Note: the PDK is modified. The flow below ran on ASAP7 with modified .lib files, in which the cells' delays, pin capacitances and power were randomly rescaled. The results are therefore not those of the original ASAP7. The other PDK files (.lef, .gds, wire RC) are unchanged.

**src/rtl/nd_mem_loader.sv**
```systemverilog
// Write-side loader for the tridiagonal off-diagonal (ND) memory: packs a serial
// element stream into {upper, lower} row words and issues one write per row.
module nd_mem_loader #(
  parameter int NO_OF_NON_DIAGONALS = 2,
  parameter int A_MEM_HEIGHT        = 64,
  parameter int ELEMENT_WIDTH       = 32,
  parameter int ADDR_WIDTH          = 6
) (
  input  logic                                          clk,
  input  logic                                          rst_n,
  input  logic                                          start,
  input  logic [ADDR_WIDTH:0]                           num_rows,
  input  logic                                          in_valid,
  output logic                                          in_ready,
  input  logic [ELEMENT_WIDTH-1:0]                      in_data,
  output logic                                          wr_en,
  output logic [ADDR_WIDTH-1:0]                         wr_addr,
  output logic [ELEMENT_WIDTH*NO_OF_NON_DIAGONALS-1:0]  wr_data,
  output logic                                          busy,
  output logic                                          done,
  output logic                                          error
);

  localparam logic [ADDR_WIDTH:0] MIN_ROWS = (ADDR_WIDTH+1)'(2);
  localparam logic [ADDR_WIDTH:0] MAX_ROWS = (ADDR_WIDTH+1)'(A_MEM_HEIGHT);

  typedef enum logic [1:0] {IDLE, COLLECT, WRITE, DONE} state_t;

  state_t                     state, state_nxt;
  logic [ADDR_WIDTH-1:0]      row;
  logic [ADDR_WIDTH-1:0]      last_row;
  logic                       lower_filled;
  logic [ELEMENT_WIDTH-1:0]   lower;
  logic [ELEMENT_WIDTH-1:0]   upper;
  logic                       start_ok;
  logic                       accept;
  logic                       row_is_last;
  logic                       row_complete;

  assign start_ok     = start && (num_rows >= MIN_ROWS) && (num_rows <= MAX_ROWS);
  assign accept       = in_valid && (state == COLLECT);
  assign row_is_last  = (row == last_row);
  // First and last rows carry a single element; interior rows need two.
  assign row_complete = (row == '0) || row_is_last || lower_filled;

  always_ff @(posedge clk or negedge rst_n) begin
    if (!rst_n) begin
      state <= IDLE;
    end else begin
      state <= state_nxt;
    end
  end

  always_comb begin
    state_nxt = state;
    in_ready  = 1'b0;
    wr_en     = 1'b0;
    wr_addr   = '0;
    wr_data   = '0;
    busy      = 1'b0;
    done      = 1'b0;
    case (state)
      IDLE: begin
        if (start_ok) state_nxt = COLLECT;
      end
      COLLECT: begin
        in_ready = 1'b1;
        busy     = 1'b1;
        if (accept && row_complete) state_nxt = WRITE;
      end
      WRITE: begin
        wr_en     = 1'b1;
        busy      = 1'b1;
        wr_addr   = row;
        wr_data   = {upper, lower};
        state_nxt = row_is_last ? DONE : COLLECT;
      end
      DONE: begin
        done      = 1'b1;
        state_nxt = IDLE;
      end
      default: state_nxt = IDLE;
    endcase
  end

  always_ff @(posedge clk or negedge rst_n) begin
    if (!rst_n) begin
      row          <= '0;
      last_row     <= '0;
      lower_filled <= 1'b0;
      lower        <= '0;
      upper        <= '0;
      error        <= 1'b0;
    end else begin
      error <= 1'b0;
      case (state)
        IDLE: begin
          if (start_ok) begin
            last_row     <= ADDR_WIDTH'(num_rows - 1'b1);
            row          <= '0;
            lower_filled <= 1'b0;
            lower        <= '0;
            upper        <= '0;
          end else if (start) begin
            error <= 1'b1;
          end
        end
        COLLECT: begin
          if (accept) begin
            if (row == '0) begin
              upper <= in_data;
            end else if (row_is_last) begin
              lower <= in_data;
            end else if (!lower_filled) begin
              lower        <= in_data;
              lower_filled <= 1'b1;
            end else begin
              upper <= in_data;
            end
          end
        end
        WRITE: begin
          // Clear the row word so padded slots of the next row read as zero.
          if (!row_is_last) begin
            row          <= row + 1'b1;
            lower_filled <= 1'b0;
            lower        <= '0;
            upper        <= '0;
          end
        end
        default: ;
      endcase
    end
  end

endmodule

```
**config.mk**
```make
export PLATFORM = asap7
export DESIGN_NAME = nd_mem_loader
export DESIGN_NICKNAME = d
export VERILOG_FILES = /design/src/rtl/nd_mem_loader.sv
export SDC_FILE = /design/constraint.sdc
export NUM_CORES = 1
export LEC_CHECK = 0
export BC_NLDM_LIB_FILES = /design/modified/asap7sc7p5t_AO_RVT_FF_nldm_211120.lib /design/modified/asap7sc7p5t_INVBUF_RVT_FF_nldm_220122.lib /design/modified/asap7sc7p5t_OA_RVT_FF_nldm_211120.lib /design/modified/asap7sc7p5t_SIMPLE_RVT_FF_nldm_211120.lib /design/modified/asap7sc7p5t_SEQ_RVT_FF_nldm_220123.lib
export BUFFER_PORTS_ARGS = -buffer_cell BUFx4_ASAP7_75t_R
export CAP_MARGIN = 20
export CORE_MARGIN = 1
export CORE_UTILIZATION = 60
export CORNER = BC
export CTS_CLUSTER_DIAMETER = 40
export DETAILED_ROUTE_END_ITERATION = 10
export HOLD_SLACK_MARGIN = 5.0
export PLACE_DENSITY = 0.89
export SYNTH_ARGS = -nofsm -noshare
export SYNTH_HDL_FRONTEND = slang
export SYNTH_SLANG_ARGS = --single-unit
export TNS_END_PERCENT = 5
```
**constraint.sdc**
```tcl
# times in ps, capacitances in fF
create_clock -name clk -period 400 [get_ports clk]
set_input_delay 20 -clock clk [delete_from_list [all_inputs] [get_ports clk]]
set_output_delay 20 -clock clk [all_outputs]
set_load 2 [all_outputs]
```
**asap7_excerpts/config.mk**
```make
# Some lines of asap7/config.mk
# A value set with ?= is a default, which the design's own settings replace.
export DONT_USE_CELLS          = *x1p*_ASAP7* *xp*_ASAP7*
export DONT_USE_CELLS          += SDF* ICG*
export IO_PLACER_H             ?= M4
export IO_PLACER_V             ?= M5
export PLACE_DENSITY ?= 0.60
export MIN_ROUTING_LAYER       ?= M2
export MIN_CLK_ROUTING_LAYER   ?= M4
export MAX_ROUTING_LAYER       ?= M7
```
**asap7_excerpts/tech.lef**
```lef
# Some lines of asap7/lef/asap7_tech_1x_201209.lef
LAYER M1
  TYPE ROUTING ;
  DIRECTION VERTICAL ;
  PITCH 0.036 ;
  WIDTH 0.018 ;
END M1
LAYER M2
  TYPE ROUTING ;
  DIRECTION HORIZONTAL ;
  WIDTH 0.018 ;
  PITCH 0.045 0.036 ;
END M2
LAYER M3
  TYPE ROUTING ;
  DIRECTION VERTICAL ;
  PITCH 0.036 ;
  WIDTH 0.018 ;
END M3
LAYER M4
  TYPE ROUTING ;
  DIRECTION HORIZONTAL ;
  PITCH 0.048 ;
  WIDTH 0.024 ;
END M4
LAYER M5
  TYPE ROUTING ;
  DIRECTION VERTICAL ;
  PITCH 0.048 ;
  WIDTH 0.024 ;
END M5
LAYER M6
  TYPE ROUTING ;
  DIRECTION HORIZONTAL ;
  PITCH 0.064 ;
  WIDTH 0.032 ;
END M6
LAYER M7
  TYPE ROUTING ;
  DIRECTION VERTICAL ;
  PITCH 0.064 ;
  WIDTH 0.032 ;
  TYPE ROUTING ;
  DIRECTION VERTICAL ;
END M7
# Some lines of asap7/lef/asap7sc7p5t_28_R_1x_220121a.lef
SITE asap7sc7p5t
  CLASS CORE ;
  SIZE 0.054 BY 0.270 ;
END asap7sc7p5t
```
**asap7_excerpts/setRC.tcl**
```tcl
# Some lines of asap7/setRC.tcl
# kohm/um and fF/um, for estimates until the routed wires are extracted.
set_layer_rc -layer M2 -resistance 4.62311E-02 -capacitance 1.84542E-01
set_layer_rc -layer M3 -resistance 3.63251E-02 -capacitance 1.53955E-01
set_layer_rc -layer M4 -resistance 2.03083E-02 -capacitance 1.89434E-01
set_layer_rc -layer M5 -resistance 1.93005E-02 -capacitance 1.71593E-01
set_layer_rc -layer M6 -resistance 1.18619E-02 -capacitance 1.76146E-01
set_layer_rc -layer M7 -resistance 1.25311E-02 -capacitance 1.47030E-01
set_wire_rc -signal -resistance 3.23151E-02 -capacitance 1.73323E-01
set_wire_rc -clock -resistance 5.13971E-02 -capacitance 1.44549E-01
```
**asap7_excerpts/modified/cells.lib**
```liberty
/* modified .lib: these are not the original PDK's values */
/* An excerpt, not the whole library; the values are the modified ones that the flow read. It holds,
   for a selection of cell families, the type with the most instances after synthesis (run 1). Some
   cells of the worst setup path after layout (run 1) are included. Delay tables are given for some
   arcs of that path, cut to the rows and columns near its slews and loads. Of an arc's conditions,
   only those that set its delay on the path are kept. Further tables are examples, with their first
   few index points only. Units and nominal conditions, the same in each file, are given once. Other
   cells, attributes and tables are omitted. */
/* /design/modified/asap7sc7p5t_AO_RVT_FF_nldm_211120.lib (modified) */
library (asap7sc7p5t_AO_RVT_FF_nldm_211120) {
  delay_model : table_lookup;
  capacitive_load_unit (1,ff);
  leakage_power_unit : "1pW";
  time_unit : "1ps";
  voltage_unit : "1V";
  nom_voltage : 0.77;
  lu_table_template (delay_template_7x7_x1) {
    variable_1 : input_net_transition;
    variable_2 : total_output_net_capacitance;
  }
  cell (AO21x1_ASAP7_75t_R) {
    area : 0.08748;
    leakage_power () {
      value : 60.6912;
    }
    pin (Y) {
      direction : output;
      function : "(A1 * A2) + (B)";
      timing () {
        related_pin : "A1";
        timing_sense : positive_unate;
        timing_type : combinational;
        cell_rise (delay_template_7x7_x1) {
          index_1 ("5, 10");
          index_2 ("0.72, 1.44, 2.88");
          values ( \
            "9.22912, 10.9317, 13.9813", \
            "9.88627, 11.5916, 14.6372" \
          );
        }
      }
    }
    pin (A1) {
      direction : input;
      capacitance : 0.508407;
      rise_capacitance : 0.508407;
      fall_capacitance : 0.50151;
    }
    pin (A2) {
      direction : input;
      capacitance : 0.520022;
      rise_capacitance : 0.520022;
      fall_capacitance : 0.519881;
    }
    pin (B) {
      direction : input;
      capacitance : 0.52026;
      rise_capacitance : 0.513991;
      fall_capacitance : 0.52026;
    }
  }
}
/* /design/modified/asap7sc7p5t_INVBUF_RVT_FF_nldm_220122.lib (modified) */
library (asap7sc7p5t_INVBUF_RVT_FF_nldm_211120) {
  lu_table_template (delay_template_7x7_x1) {
    variable_1 : input_net_transition;
    variable_2 : total_output_net_capacitance;
  }
  cell (BUFx2_ASAP7_75t_R) {
    area : 0.0729;
    leakage_power () {
      value : 80.8901;
    }
    pin (Y) {
      direction : output;
      function : "A";
      timing () {
        related_pin : "A";
        timing_sense : positive_unate;
        timing_type : combinational;
        cell_rise (delay_template_7x7_x1) {
          index_1 ("5, 10");
          index_2 ("1.44, 2.88");
          values ( \
            "9.11143, 10.7535", \
            "10.2062, 11.8441" \
          );
        }
      }
    }
    pin (A) {
      direction : input;
      capacitance : 0.530879;
      rise_capacitance : 0.530879;
      fall_capacitance : 0.53057;
    }
  }
  cell (INVx1_ASAP7_75t_R) {
    area : 0.04374;
    leakage_power () {
      value : 36.5301;
    }
    pin (Y) {
      direction : output;
      function : "!A";
      timing () {
        related_pin : "A";
        timing_sense : negative_unate;
        timing_type : combinational;
        cell_fall (delay_template_7x7_x1) {
          index_1 ("80, 160");
          index_2 ("1.44, 2.88, 5.76, 11.52");
          values ( \
            "12.0632, 17.5353, 26.0076, 38.7155", \
            "15.0416, 22.3839, 33.4659, 50.69" \
          );
        }
      }
    }
    pin (A) {
      direction : input;
      capacitance : 0.704227;
      rise_capacitance : 0.704188;
      fall_capacitance : 0.704227;
    }
  }
}
/* /design/modified/asap7sc7p5t_OA_RVT_FF_nldm_211120.lib (modified) */
library (asap7sc7p5t_OA_RVT_FF_nldm_211120) {
  lu_table_template (delay_template_7x7_x1) {
    variable_1 : input_net_transition;
    variable_2 : total_output_net_capacitance;
  }
  power_lut_template (power_template_7x7_x1) {
    variable_1 : input_transition_time;
    variable_2 : total_output_net_capacitance;
  }
  cell (OA21x2_ASAP7_75t_R) {
    area : 0.10206;
    leakage_power () {
      value : 142.072;
    }
    pin (Y) {
      direction : output;
      function : "(A1 * B) + (A2 * B)";
      internal_power () {
        related_pin : "B";
        when : "(!A1 * A2)";
        rise_power (power_template_7x7_x1) {
          index_1 ("5, 10");
          index_2 ("1.44, 2.88, 5.76");
          values ( \
            "0.254265, 0.266032, 0.279144", \
            "0.247356, 0.258342, 0.272151" \
          );
        }
      }
    }
    pin (A1) {
      direction : input;
      capacitance : 0.618357;
      rise_capacitance : 0.61012;
      fall_capacitance : 0.618357;
    }
    pin (A2) {
      direction : input;
      capacitance : 0.64849;
      rise_capacitance : 0.64849;
      fall_capacitance : 0.648421;
    }
    pin (B) {
      direction : input;
      capacitance : 0.636321;
      rise_capacitance : 0.636321;
      fall_capacitance : 0.629252;
    }
  }
  cell (OA31x2_ASAP7_75t_R) {
    area : 0.2187;
    pin (Y) {
      direction : output;
      function : "(A1 * B1) + (A2 * B1) + (A3 * B1)";
      timing () {
        related_pin : "B1";
        timing_sense : positive_unate;
        timing_type : combinational;
        when : "(A1 * A2 * !A3)";
        cell_fall (delay_template_7x7_x1) {
          index_1 ("5, 10");
          index_2 ("1.44, 2.88");
          values ( \
            "16.4872, 18.8284", \
            "17.9933, 20.3344" \
          );
        }
      }
    }
    pin (A1) {
      direction : input;
      capacitance : 0.976859;
      rise_capacitance : 0.958731;
      fall_capacitance : 0.976859;
    }
    pin (A2) {
      direction : input;
      capacitance : 0.981166;
      rise_capacitance : 0.965254;
      fall_capacitance : 0.981166;
    }
    pin (A3) {
      direction : input;
      capacitance : 1.15869;
      rise_capacitance : 1.15869;
      fall_capacitance : 1.1571;
    }
    pin (B1) {
      direction : input;
      capacitance : 0.556164;
      rise_capacitance : 0.556164;
      fall_capacitance : 0.54864;
    }
  }
}
/* /design/modified/asap7sc7p5t_SIMPLE_RVT_FF_nldm_211120.lib (modified) */
library (asap7sc7p5t_SIMPLE_RVT_FF_nldm_250407) {
  lu_table_template (delay_template_7x7) {
    variable_1 : input_net_transition;
    variable_2 : total_output_net_capacitance;
  }
  power_lut_template (power_template_7x7) {
    variable_1 : input_transition_time;
    variable_2 : total_output_net_capacitance;
  }
  cell (AND3x1_ASAP7_75t_R) {
    area : 0.08748;
    cell_leakage_power : 70.2857;
    leakage_power () {
      value : 70.2857;
    }
    pin (Y) {
      direction : output;
      function : "(A * B * C)";
      timing () {
        related_pin : "C";
        timing_sense : positive_unate;
        timing_type : combinational;
        cell_fall (delay_template_7x7) {
          index_1 ("10, 20, 40");
          index_2 ("0.72, 1.44");
          values ( \
            "14.413, 16.5591", \
            "17.5721, 19.7537", \
            "22.01, 24.2706" \
          );
        }
      }
      internal_power () {
        related_pin : "C";
        rise_power (power_template_7x7) {
          index_1 ("5, 10");
          index_2 ("0.72, 1.44");
          values ( \
            "0.271594, 0.278969", \
            "0.263585, 0.270881" \
          );
        }
      }
    }
    pin (A) {
      direction : input;
      capacitance : 0.731721;
      rise_capacitance : 0.730713;
      fall_capacitance : 0.731721;
    }
    pin (B) {
      direction : input;
      capacitance : 0.685941;
      rise_capacitance : 0.685941;
      fall_capacitance : 0.673429;
    }
    pin (C) {
      direction : input;
      capacitance : 0.722867;
      rise_capacitance : 0.722867;
      fall_capacitance : 0.709495;
    }
  }
  cell (NAND2x1_ASAP7_75t_R) {
    area : 0.08748;
    cell_leakage_power : 96.3901;
    leakage_power () {
      value : 96.3901;
    }
    pin (Y) {
      direction : output;
      function : "(!A) + (!B)";
      timing () {
        related_pin : "A";
        timing_sense : negative_unate;
        timing_type : combinational;
        cell_rise (delay_template_7x7) {
          index_1 ("5, 10");
          index_2 ("0.72, 1.44");
          values ( \
            "5.73866, 7.22033", \
            "6.95155, 8.44207" \
          );
        }
      }
    }
    pin (A) {
      direction : input;
      capacitance : 0.960292;
      rise_capacitance : 0.960292;
      fall_capacitance : 0.930326;
    }
    pin (B) {
      direction : input;
      capacitance : 0.961689;
      rise_capacitance : 0.960257;
      fall_capacitance : 0.961689;
    }
  }
  cell (NOR2x1_ASAP7_75t_R) {
    area : 0.08748;
    cell_leakage_power : 53.6713;
    leakage_power () {
      value : 53.6713;
    }
    pin (Y) {
      direction : output;
      function : "(!A * !B)";
      timing () {
        related_pin : "B";
        timing_sense : negative_unate;
        timing_type : combinational;
        cell_rise (delay_template_7x7) {
          index_1 ("5, 10, 20");
          index_2 ("23.04, 46.08");
          values ( \
            "62.6746, 120.872", \
            "64.2573, 122.484", \
            "67.4467, 125.707" \
          );
        }
      }
    }
    pin (A) {
      direction : input;
      capacitance : 1.13302;
      rise_capacitance : 1.09486;
      fall_capacitance : 1.13302;
    }
    pin (B) {
      direction : input;
      capacitance : 1.14836;
      rise_capacitance : 1.14836;
      fall_capacitance : 1.14632;
    }
  }
  cell (OR2x2_ASAP7_75t_R) {
    area : 0.08748;
    cell_leakage_power : 130.295;
    leakage_power () {
      value : 130.295;
    }
    pin (Y) {
      direction : output;
      function : "(A) + (B)";
    }
    pin (A) {
      direction : input;
      capacitance : 0.447813;
      rise_capacitance : 0.437979;
      fall_capacitance : 0.447813;
    }
    pin (B) {
      direction : input;
      capacitance : 0.446193;
      rise_capacitance : 0.446193;
      fall_capacitance : 0.445747;
    }
  }
  cell (OR3x1_ASAP7_75t_R) {
    area : 0.08748;
    pin (Y) {
      direction : output;
      function : "(A) + (B) + (C)";
      timing () {
        related_pin : "C";
        timing_sense : positive_unate;
        timing_type : combinational;
        cell_fall (delay_template_7x7) {
          index_1 ("5, 10");
          index_2 ("0.72, 1.44");
          values ( \
            "13.8237, 15.6206", \
            "14.4427, 16.239" \
          );
        }
      }
    }
    pin (A) {
      direction : input;
      capacitance : 0.509882;
      rise_capacitance : 0.509882;
      fall_capacitance : 0.508924;
    }
    pin (B) {
      direction : input;
      capacitance : 0.478286;
      rise_capacitance : 0.469139;
      fall_capacitance : 0.478286;
    }
    pin (C) {
      direction : input;
      capacitance : 0.504089;
      rise_capacitance : 0.493867;
      fall_capacitance : 0.504089;
    }
  }
  cell (TIEHIx1_ASAP7_75t_R) {
    area : 0.04374;
    cell_leakage_power : 0.78701;
    leakage_power () {
      value : 0.78701;
    }
    pin (H) {
      direction : output;
      function : "1";
    }
  }
  cell (XNOR2x1_ASAP7_75t_R) {
    area : 0.17496;
    cell_leakage_power : 101.752;
    leakage_power () {
      value : 101.752;
    }
    pin (Y) {
      direction : output;
      function : "(A * B) + (!A * !B)";
      timing () {
        related_pin : "A";
        timing_sense : non_unate;
        timing_type : combinational;
        cell_rise (delay_template_7x7) {
          index_1 ("5, 10, 20");
          index_2 ("0.72, 1.44, 2.88");
          values ( \
            "6.37552, 8.07908, 11.3527", \
            "7.72413, 9.39559, 12.6665", \
            "9.85354, 11.9256, 15.4207" \
          );
        }
      }
    }
    pin (A) {
      direction : input;
      capacitance : 1.29454;
      rise_capacitance : 1.26017;
      fall_capacitance : 1.29454;
    }
    pin (B) {
      direction : input;
      capacitance : 1.30841;
      rise_capacitance : 1.29741;
      fall_capacitance : 1.30841;
    }
  }
}
/* /design/modified/asap7sc7p5t_SEQ_RVT_FF_nldm_220123.lib (modified) */
library (asap7sc7p5t_SEQ_RVT_FF_nldm_220123) {
  lu_table_template (delay_template_7x7) {
    variable_1 : input_net_transition;
    variable_2 : total_output_net_capacitance;
  }
  power_lut_template (passive_power_template_7x1) {
    variable_1 : input_transition_time;
  }
  cell (DFFASRHQNx1_ASAP7_75t_R) {
    area : 0.37908;
    leakage_power () {
      value : 266.939;
    }
    pin (QN) {
      direction : output;
      function : "IQN";
      timing () {
        related_pin : "CLK";
        timing_sense : non_unate;
        timing_type : rising_edge;
        cell_rise (delay_template_7x7) {
          index_1 ("10, 20");
          index_2 ("5.76, 11.52, 23.04, 46.08");
          values ( \
            "48.3079, 62.1679, 87.9707, 138.97", \
            "50.5849, 64.4397, 90.2429, 141.254" \
          );
        }
      }
    }
    pin (CLK) {
      direction : input;
      capacitance : 0.39749;
      rise_capacitance : 0.39749;
      fall_capacitance : 0.397337;
      internal_power () {
        when : "(!D * !RESETN * !SETN * !QN)";
        rise_power (passive_power_template_7x1) {
          index_1 ("5, 10");
          values ( \
            "0.30105, 0.296694" \
          );
        }
      }
    }
    pin (D) {
      direction : input;
      capacitance : 0.492509;
      rise_capacitance : 0.492509;
      fall_capacitance : 0.490204;
    }
    pin (RESETN) {
      direction : input;
      capacitance : 0.634298;
      rise_capacitance : 0.634298;
      fall_capacitance : 0.632239;
    }
    pin (SETN) {
      direction : input;
      capacitance : 0.919923;
      rise_capacitance : 0.918067;
      fall_capacitance : 0.919923;
    }
    ff (IQN,IQNN) {
      clear : "!SETN";
      clocked_on : "CLK";
      next_state : "!D";
      preset : "!RESETN";
    }
  }
}
```
The following results are with the modified .lib, not the original.
The excerpt's cells in the synthesized netlist (run 1) --
Cells by type:
- DFFASRHQNx1 | number 80, area of all instances 30.326 um^2
- INVx1 | number 77, area of all instances 3.368 um^2
- AND3x1 | number 75, area of all instances 6.561 um^2
- AO21x1 | number 42, area of all instances 3.674 um^2
- OA21x2 | number 41, area of all instances 4.184 um^2
- BUFx2 | number 35, area of all instances 2.552 um^2
- NAND2x1 | number 15, area of all instances 1.312 um^2
- OR2x2 | number 5, area of all instances 0.437 um^2
- OR3x1 | number 5, area of all instances 0.437 um^2
- NOR2x1 | number 4, area of all instances 0.350 um^2
- XNOR2x1 | number 2, area of all instances 0.350 um^2
- OA31x2 | number 1, area of all instances 0.219 um^2
- TIEHIx1 | number 1, area of all instances 0.044 um^2
- other types (18) | number 117, area of all instances 13.195 um^2
- all cells | number 500, area of all instances 67.010 um^2

Slew, load and delay along the final worst setup path (run 1) --
Loads are pin plus wire capacitance. Wire resistance can move a delay away from a plain table lookup.
Start of the path: path kind flip-flop to flip-flop, launch clock arrival 31.1 ps
Arcs:
- DFFASRHQNx1 | timing arc CLK->QN, edge in and out rise->rise, wire delay to the input 0.0 ps, slew at the input 18.0 ps, load 21.90 fF, cell delay 84.5 ps
- INVx1 | timing arc A->Y, edge in and out rise->fall, wire delay to the input 4.3 ps, slew at the input 122.6 ps, load 3.15 fF, cell delay 21.0 ps
- AND3x1 | timing arc C->Y, edge in and out fall->fall, wire delay to the input 0.2 ps, slew at the input 28.9 ps, load 0.69 fF, cell delay 19.4 ps
- OA31x2 | timing arc B1->Y, edge in and out fall->fall, wire delay to the input 0.1 ps, slew at the input 8.1 ps, load 1.37 fF, cell delay 17.3 ps
- OR3x1 | timing arc C->Y, edge in and out fall->fall, wire delay to the input 0.1 ps, slew at the input 8.2 ps, load 1.26 fF, cell delay 15.5 ps
- NOR2x1 | timing arc B->Y, edge in and out fall->rise, wire delay to the input 0.1 ps, slew at the input 7.9 ps, load 26.08 fF, cell delay 69.2 ps
- OA21x2 | timing arc A2->Y, edge in and out rise->rise, wire delay to the input 4.7 ps, slew at the input 160.8 ps, load 0.59 fF, cell delay 28.2 ps
End of the path: arrival time 295.8 ps, required time 419.7 ps, setup slack 123.9 ps

The following results are with the modified .lib, not the original.
==> results of run 1 <==
-- synth_stat cells --
master,count
AND2x2,6
AND2x4,1
AND3x1,75
AND3x2,1
AND4x1,25
AND4x2,9
AND5x1,2
AO21x1,42
AO21x2,30
AO221x1,2
AOI21x1,8
AOI221x1,2
BUFx2,35
BUFx3,5
BUFx6f,5
DFFASRHQNx1,80
INVx1,77
NAND2x1,15
NOR2x1,4
OA21x2,41
OA31x2,1
OAI21x1,7
OAI22x1,5
OR2x2,5
OR3x1,5
OR4x1,3
OR5x1,2
TIEHIx1,1
XNOR2x1,2
XNOR2x2,2
XOR2x2,2
-- final timing paths --
path | slack (ps) | endpoint | cells past startpoint
max | 124 | lower[13] | 6
min | 7 | lower[19] | 3
max reg2reg | 124 | lower[13] | 6
min reg2reg | 32 | last_row[4] | 1
max in group asynchronous | 339 | row[0] | 4
min in group asynchronous | 11 | last_row[1] | 4
-- area by class of cell --
class | count | area (µm²) | area share
Sequential cell | 80 | 30.3 | 0.365
Multi-Input combinational cell | 297 | 29.6 | 0.356
Timing Repair Buffer | 129 | 12.9 | 0.155
Tie cell | 80 | 3.50 | 0.0421
Inverter | 77 | 3.37 | 0.0406
Tap cell | 76 | 2.22 | 0.0267
Clock buffer | 12 | 0.948 | 0.0114
Clock inverter | 4 | 0.262 | 0.00316
-- sequential cells by signal (all words and copies together) (netlist names) --
signal and count:
lower 32, row 6, last_row 6, state 2, error 1, upper 32, lower_filled 1
-- cells in the final DEF (no fill, tap or decap), types with 5 or more instances in the layout --
master,netlist,final
INVx1,77,77
OAI21x1,7,7
OR2x2,5,5
AO21x1,42,42
BUFx2,35,19
AND4x1,25,25
OAI22x1,5,5
AO21x2,30,30
OR3x1,5,5
BUFx4,0,117
AND2x2,6,6
TIEHIx1,1,80
OA21x2,41,41
DFFASRHQNx1,80,80
AND4x2,9,9
AND3x1,75,75
AOI21x1,8,8
NAND2x1,15,15
-- per-layer routing --
layer	track usage	share of wire
M2	0.268	0.35
M5	0.0331	0.036
M6	0	0
M7	0	0
M4	0.0335	0.13
M3	0.217	0.48
-- critical path: stages, from the launching register on --
cell	delay, ps
DFFASRHQNx1	85
INVx1	21
AND3x1	19
OA31x2	17
OR3x1	16
NOR2x1	69
OA21x2	28
-- stage by stage --
stage               cells  instance area, µm²   util  total power, µW  hold WS (ps)
finish                755                83.0  0.769             1780          7.18
global route          755                83.0  0.769             1830          5.14
CTS                   751                82.8  0.766             1770          6.87
detailed placement    731                81.3  0.752             1630          29.3
global placement      731                81.3  0.752             1610          29.1
floorplan             579                70.5      -             1510          5.80
-- what timing repair did --
action | CTS | global route
setup buffers | 0 | 0
hold endpoints to repair | 33 | 8
hold buffers | 4 | 4
endpoints found under the setup margin | 0 | 0
-- kinds of logic after synthesis --
| kind of cell | count (synthesis) | share of synthesized area |
|---|---|---|
| AND/OR/NAND/NOR | 153 | 0.213 |
| AO/OA/AOI/OAI | 138 | 0.214 |
| buffers and inverters | 122 | 0.106 |
| flip-flops | 80 | 0.453 |
| XOR/XNOR | 6 | 0.0148 |
| other | 1 | 0.000653 |
-- report_power, final --
part / switching (µW) / internal (µW) / leakage [µW]
Combinational: 536 / 584 / 0.0324
Sequential: 83.4 / 430 / 0.0127
Clock: 89.8 / 56.4 / 0.000749
Total: 710 / 1070 / 0.0458
==> out/metrics.csv, run 1 <==
stage,metric,value,unit
placement,Port-buffer cells,117,
worst_setup_path,reg2reg start,state[0],
logic_synthesis,Syn Inst Count,500,
floorplan,Initial Utilization,0.620,
final_layout,share of layout cells above drive strength 1,0.358,
placement,Place WS,131,ps
grt,first-pass GRT wire length,2380,µm
clocking,Num CTS Buffers,9,
worst_setup_path,crit end category,flop,
worst_setup_path,CP startpoint kind,flop,
logic_synthesis,mapped cell area,67.0,µm²
detailed_routing,initial DRC count,225,
sta,Slew Limit Fails,0,
clocking,clk buf depth,2,
worst_setup_path,CP arrival,296,ps
grt,total grt overflow,0,
detailed_routing,via count,5342,
sta,final setup TNS,0,ps
sta,min Tclk post-route,276,ps
final_layout,# fillers,550,
detailed_routing,DR WL/cell,1.94,µm
floorplan,Die Ht,12.6,µm
logic_synthesis,Mean Syn Cell Area,0.134,µm²
floorplan,Core Area,108,µm²
detailed_routing,Routed WL,1470,µm
run,max cap viols,0,
floorplan,Ports,118,
hold_path,worst min path class,primary input to flop,
detailed_routing,Via density,7.08,
detailed_routing,M4 wire len,195,µm
sta,fmax,3620,MHz
worst_setup_path,Crit. Startpoint,state[0],
detailed_routing,TritonRoute pass-1 iters,3,
logic_synthesis,"top cells by area, synth","DFFASRHQNx1 45%, AND3x1 9.8%, OA21x2 6.2%, AO21x1 5.5%, INVx1 5.0%",
floorplan,Die W,12.6,µm
sta,final setup fails,0,
clocking,clk root buf,BUFx2,
logic_synthesis,sequential share of the synthesized area,0.453,
sta,Clock Skews,2.97,ps
sta,setup slack after layout,124,ps
status,outcome,"finished, final reports clean",
floorplan,die area,158,µm²
clocking,clock slew at reported path FFs,19,ps
detailed_routing,# DRC,0,
sta,Final Hold Vio Count,0,
sta,RSZ-0062 raised after global routing,no,
worst_setup_path,WS Path Type,flop to flop,
clocking,htree depth,3,
sta,worst slew pin tran,168,ps
final_layout,Inserted Diodes,0,
hold_path,hold path startpoint,in_data[19],
logic_synthesis,Synth Register Bits,80,
logic_synthesis,synth unique cells,31,
final_layout,"Net count, final",717,
detailed_routing,number of routed nets with antenna violations,0,
final_layout,Area Overhead vs Synth,23.9,%
placement,gpl congestion,0.548,
power,Peak VDD IR,9140,µV
clocking,Skew-Pair Late Insertion Delay,31,ps
sta,fin crit share,0.690,
detailed_routing,M3 wire len,709,µm
grt,number of global-route vias before repair,4938,
logic_synthesis,Synth top area share,0.453,
worst_setup_path,worst path required time,420,ps
sta,Max-slew headroom,0.476,
placement,Post-DP HPWL,1020,µm
grt,largest net degree at the start of global routing,81,
detailed_routing,wl on M2,507,µm
floorplan,Cell Rows,38,
power,Leak Pwr,0.0458,µW
logic_synthesis,yosys warns,1,
worst_setup_path,crit-path max FO,32,
clocking,post-cts sizing count,0,
logic_synthesis,cell taking the most area after synthesis,DFFASRHQNx1,
clocking,TritonCTS clock tree,built,
clocking,Sink Count,80,
power,power per cell area,21400,nW/µm²
grt,GRT Resource Usage Total,0.112,
No activity file was read; power rests on OpenSTA's default activity.
==> inputs of run 2 (changes only) <==
CORE_UTILIZATION = 55   (was 60)
PLACE_DENSITY = 0.83   (was 0.89)
clock period = 280 ps   (was 400 ps; I/O delays follow)
The following results are with the modified .lib, not the original.
==> out/metrics.csv, run 2 (synthesized netlist as in run 1, its figures left out) <==
stage,metric,value,unit
power,P_int,1610,µW
worst_setup_path,worst reg2reg path depth,6,
clocking,TritonCTS clock tree,built,
worst_setup_path,WS Path Type,flop to flop,
detailed_routing,initial DRC count,172,
sta,worst slew pin tran,152,ps
clocking,clock slew at reported path FFs,12,ps
grt,GRT Resource Usage Total,0.111,
grt,first-pass GRT wire length,2460,µm
power,Comb pwr share,0.636,
run,max cap viols,0,
floorplan,Initial Utilization,0.566,
placement,Post-DP HPWL,1070,µm
sta,RSZ-0062 raised after global routing,no,
final_layout,Largest regs,"lower x32, upper x32",
worst_setup_path,worst path required time,300,ps
grt,largest net degree at the start of global routing,76,
power,Psw,1010,µW
sta,Final Hold Vio Count,0,
clocking,Skew-Pair Late Insertion Delay,32,ps
clocking,Hold Buf Count CTS,40,
floorplan,Cell Rows,40,
power,Clock Power Share,0.096,
detailed_routing,via count,5471,
floorplan,Die W,13.0,µm
detailed_routing,# DRC,0,
sta,Max-slew headroom,0.524,
final_layout,# fillers,628,
detailed_routing,number of routed nets with antenna violations,0,
power,Switching Share,0.386,
detailed_routing,TritonRoute pass-1 iters,3,
final_layout,Area Overhead vs Synth,28.8,%
clocking,post-cts sizing count,0,
clocking,clk buf depth,2,
sta,Slew Limit Fails,0,
worst_setup_path,CP arrival,247,ps
sta,Clock Skews,2.41,ps
clocking,Sink Count,80,
worst_setup_path,crit end category,flop,
floorplan,Ports,118,
sta,final setup fails,0,
placement,Port-buffer cells,117,
power,Power Total,2620,µW
sta,fmax,4420,MHz
worst_setup_path,CP startpoint kind,flop,
clocking,Num CTS Buffers,9,
worst_setup_path,crit-path max FO,32,
final_layout,"most common cell after layout, fill and taps aside",BUFx4,
final_layout,most frequent cells in the layout,"126 x BUFx4, 80 x DFFASRHQNx1, 80 x TIEHIx1",
sta,min Tclk post-route,226,ps
sta,final setup TNS,0,ps
final_layout,"Net count, final",755,
clocking,Post-CTS Setup Inserts,0,
grt,total grt overflow,0,
power,Leak Pwr,0.0478,µW
final_layout,share of layout cells above drive strength 1,0.392,
final_layout,Inserted Diodes,0,
floorplan,die area,170,µm²
placement,gpl congestion,0.535,
sta,fin crit share,0.808,
clocking,clk root buf,BUFx4,
power,Peak VDD IR,12300,µV
power,Flop pwr share,0.269,
floorplan,Die Ht,13.0,µm
detailed_routing,Routed WL,1520,µm
detailed_routing,DR WL/cell,1.91,µm
floorplan,Core Area,118,µm²
clocking,htree depth,3,
status,outcome,"finished, final reports clean",
detailed_routing,Via density,6.86,
grt,number of global-route vias before repair,5155,
power,power per cell area,30400,nW/µm²
hold_path,worst min path class,primary input to asynchronous set/reset pin,
## run 2: cell count changes in the layout (fill, tap and decap cells not counted)
cell,change
BUFx4,+9
INVx4,-1
BUFx3,+6
BUFx2,+25
INVx2,-2
INVx3,+1
## run 2: final cells by class
type / instances / area [µm²] / share of cell area
clock buffer: 14 / 1.36 / 0.0157
clock inverter: 2 / 0.131 / 0.00152
inverter: 77 / 3.37 / 0.0390
multi-input combinational: 297 / 29.6 / 0.342
sequential: 80 / 30.3 / 0.351
tap: 80 / 2.33 / 0.0270
tie: 80 / 3.50 / 0.0405
timing repair buffer: 167 / 15.7 / 0.182
## run 2: routing by layer
| metal | share of wire | track usage | wire [µm] | up-vias |
|---|---|---|---|---|
| M1 | - | - | - | 2039 |
| M2 | 0.32 | 0.249 | 487 | 2885 |
| M3 | 0.50 | 0.227 | 761 | 463 |
| M4 | 0.13 | 0.0302 | 199 | 84 |
| M5 | 0.047 | 0.0420 | 72 | 0 |
| M6 | 0 | 0 | 0 | 0 |
| M7 | 0 | 0 | 0 | - |
## run 2: per-stage QoR
stage	std cells	area (µm²)	setup WS, ps	utilization	hold slack [ps]
2_1_floorplan	579	70.5	95.2	-	-0.199
3_3_place_gp	741	81.9	67.6	0.692	23.0
3_5_place_dp	741	81.9	63.1	0.692	23.4
4_1_cts	797	86.3	61.6	0.729	6.67
5_1_grt	797	86.3	51.3	0.729	6.62
6_report	797	86.3	53.8	0.729	1.13
## run 2: worst paths after layout
path | start | endpoint | slack [ps]
setup / recovery | row[1] | lower[0] | 54
hold / removal | rst_n | last_row[2] | 1
setup reg to reg | row[1] | lower[0] | 54
hold reg to reg | last_row[3] | last_row[3] | 31
max in group asynchronous | rst_n | row[1] | 232
min in group clk | start | error | 7
## run 2: worst max-delay path: stages (launching register included)
cell	delay [ps]
DFFASRHQNx1	54
XNOR2x1	23
AND2x4	18
AND4x2	31
OR4x1	43
AO21x1	16
OA21x2	13
## run 2: power groups by stage
stage          Combinational [µW]  Sequential [µW]  Clock [µW]
2_1_floorplan                1470              690           0
3_3_place_gp                 1610              709           0
3_5_place_dp                 1640              712           0
4_1_cts                      1660              705         251
5_1_grt                      1730              713         262
6_report                     1670              705         251
==> inputs of run 3 (changes only) <==
CORE_UTILIZATION = 50   (was 55)
PLACE_DENSITY = 0.79   (was 0.83)
clock period = 185 ps   (was 280 ps; I/O delays follow)
The following results are with the modified .lib, not the original.
==> out/metrics.csv, run 3 (synthesized netlist as in run 1, its figures left out) <==
stage,metric,value,unit
worst_setup_path,reg2reg setup slack,0.9,ps
sta,Clock Skews,2.66,ps
worst_setup_path,worst reg2reg path depth,8,
detailed_routing,number of routed nets with antenna violations,0,
worst_setup_path,WP depth,4,
clocking,TritonCTS clock tree,built,
floorplan,Core Area,130,µm²
clocking,clk buf depth,2,
worst_setup_path,CP startpoint kind,flop,
worst_setup_path,"delay-heaviest family, CP",buffers and inverters,
grt,GRT Resource Usage Total,0.108,
power,Leak Pwr,0.0511,µW
run,max cap viols,0,
worst_setup_path,crit end category,primary output,
final_layout,most frequent cells in the layout,"126 x BUFx4, 80 x DFFASRHQNx1, 80 x TIEHIx1",
final_layout,"Net count, final",777,
worst_setup_path,reg2reg start,row[1],
detailed_routing,via count,5629,
sta,min Tclk post-route,190,ps
power,Psw,1590,µW
final_layout,Inserted Diodes,0,
power,P_int,2640,µW
sta,final setup fails,15,
sta,fmax,5270,MHz
final_layout,share of layout cells above drive strength 1,0.411,
clocking,htree depth,3,
clocking,Num CTS Buffers,9,
sta,Final Hold Vio Count,0,
power,Comb pwr share,0.647,
worst_setup_path,CP arrival,181,ps
worst_setup_path,CP Cell Sequence,"BUFx6f, BUFx6f, AND3x1, BUFx4",
placement,Port-buffer cells,117,
power,Switching Share,0.376,
floorplan,Cell Rows,42,
floorplan,Initial Utilization,0.514,
grt,largest net degree at the start of global routing,75,
clocking,Sink Count,80,
floorplan,die area,184,µm²
final_layout,# fillers,678,
power,Clock Power Share,0.105,
final_layout,Largest regs,"lower x32, upper x32",
sta,worst slew pin tran,102,ps
detailed_routing,TritonRoute pass-1 iters,3,
worst_setup_path,worst r2r dst,upper[12],
status,outcome,"complete, but fails checks",
placement,gpl congestion,0.547,
detailed_routing,Routed WL,1590,µm
hold_path,worst min path class,primary input to flop,
power,Peak VDD IR,17400,µV
grt,number of global-route vias before repair,5315,
power,power per cell area,47300,nW/µm²
detailed_routing,Via density,6.84,
clocking,Skew-Pair Late Insertion Delay,32,ps
worst_setup_path,Crit. Startpoint,state[0],
placement,Post-DP HPWL,1120,µm
power,Flop pwr share,0.248,
detailed_routing,wl on M2,524,µm
floorplan,Ports,118,
sta,setup slack after layout,-4.89,ps
grt,total grt overflow,0,
placement,"Cell Area, Placed",84.1,µm²
sta,Max-slew headroom,0.682,
clocking,clk root buf,BUFx4,
detailed_routing,initial DRC count,162,
grt,first-pass GRT wire length,2550,µm
floorplan,Die Ht,13.6,µm
final_layout,"Design Area, Final",89.4,µm²
detailed_routing,M3 wire len,808,µm
detailed_routing,DR top layer,M5,
detailed_routing,# DRC,0,
worst_setup_path,Worst Path Buf+Inv,3,
worst_setup_path,CP dominant cell by count,BUFx6f,
clocking,clock slew at reported path FFs,13,ps
worst_setup_path,Slowest Stage Delay on Critical Path,38,ps
worst_setup_path,Critical-path top delay cell,DFFASRHQNx1,
final_layout,"most common cell after layout, fill and taps aside",BUFx4,
worst_setup_path,WS Path Type,flop to primary output,
floorplan,Die W,13.6,µm
status,failing checks,setup timing,
sta,RSZ-0062 raised after global routing,yes,
placement,Place WS,2.73,ps
sta,Slew Limit Fails,0,
worst_setup_path,crit-path max FO,44,
detailed_routing,M4 wire len,189,µm
detailed_routing,DR WL/cell,1.93,µm
power,Power Total,4220,µW
worst_setup_path,CP endpoint,wr_addr[3],
sta,fin crit share,1.03,
worst_setup_path,worst path required time,176,ps
final_layout,Area Overhead vs Synth,33.4,%
run 3: cell type report:
type / instances / area (µm²) / area share
Multi-Input combinational cell: 297 / 29.7 / 0.332
Tap cell: 84 / 2.45 / 0.0274
Clock inverter: 3 / 0.175 / 0.00196
Sequential cell: 80 / 30.3 / 0.339
Clock buffer: 13 / 1.63 / 0.0183
Inverter: 77 / 3.37 / 0.0377
Timing Repair Buffer: 189 / 18.3 / 0.204
Tie cell: 80 / 3.50 / 0.0391
run 3: tightest hold or removal path, delay by kind of cell:
family | cells | cell delay (ps)
buf+inv | 2 | 19
compound gates | 2 | 20
run 3: metal layers:
metal / GRT usage / vias up
M2: 0.238 / 3042
M4: 0.0268 / 79
M1: - / 2084
M3: 0.227 / 424
M6: 0 / 0
M5: 0.0340 / 0
M7: 0 / -
run 3: timing repair:
item,CTS,global route
endpoints found under the hold margin,147,0
setup buffers,0,1
pin swaps,0,2
resized for setup,4,7
setup endpoints to repair,68,98
hold buffers,42,0
run 3: worst min path at each step:
stage,from,to,depth (start not counted)
CTS,in_data[24],lower[24],4
detailed placement,num_rows[0],last_row[0],2
finish,in_data[28],lower[28],4
floorplan,rst_n,error,0
global placement,num_rows[0],last_row[0],2
global route,in_data[28],lower[28],4
run 3: power groups by stage:
stage / logic [µW] / registers [µW] / clock network, µW
floorplan: 2230 / 1040 / 0
global placement: 2610 / 1060 / 0
detailed placement: 2650 / 1060 / 0
CTS: 2680 / 1050 / 447
global route: 2830 / 1060 / 468
finish: 2730 / 1050 / 445
run 3: per-stage QoR:
| stage | util | std cells | TNS (ps) | hold slack [ps] |
|---|---|---|---|---|
| final | 0.685 | 823 | -34.0 | 6.28 |
| after global routing | 0.685 | 823 | -1.51 | 5.04 |
| after CTS | 0.683 | 822 | 0 | 5.59 |
| after detailed placement | 0.645 | 764 | 0 | 18.3 |
| after global placement | 0.645 | 764 | 0 | 18.3 |
| after floorplan | - | 579 | 0 | -4.95 |
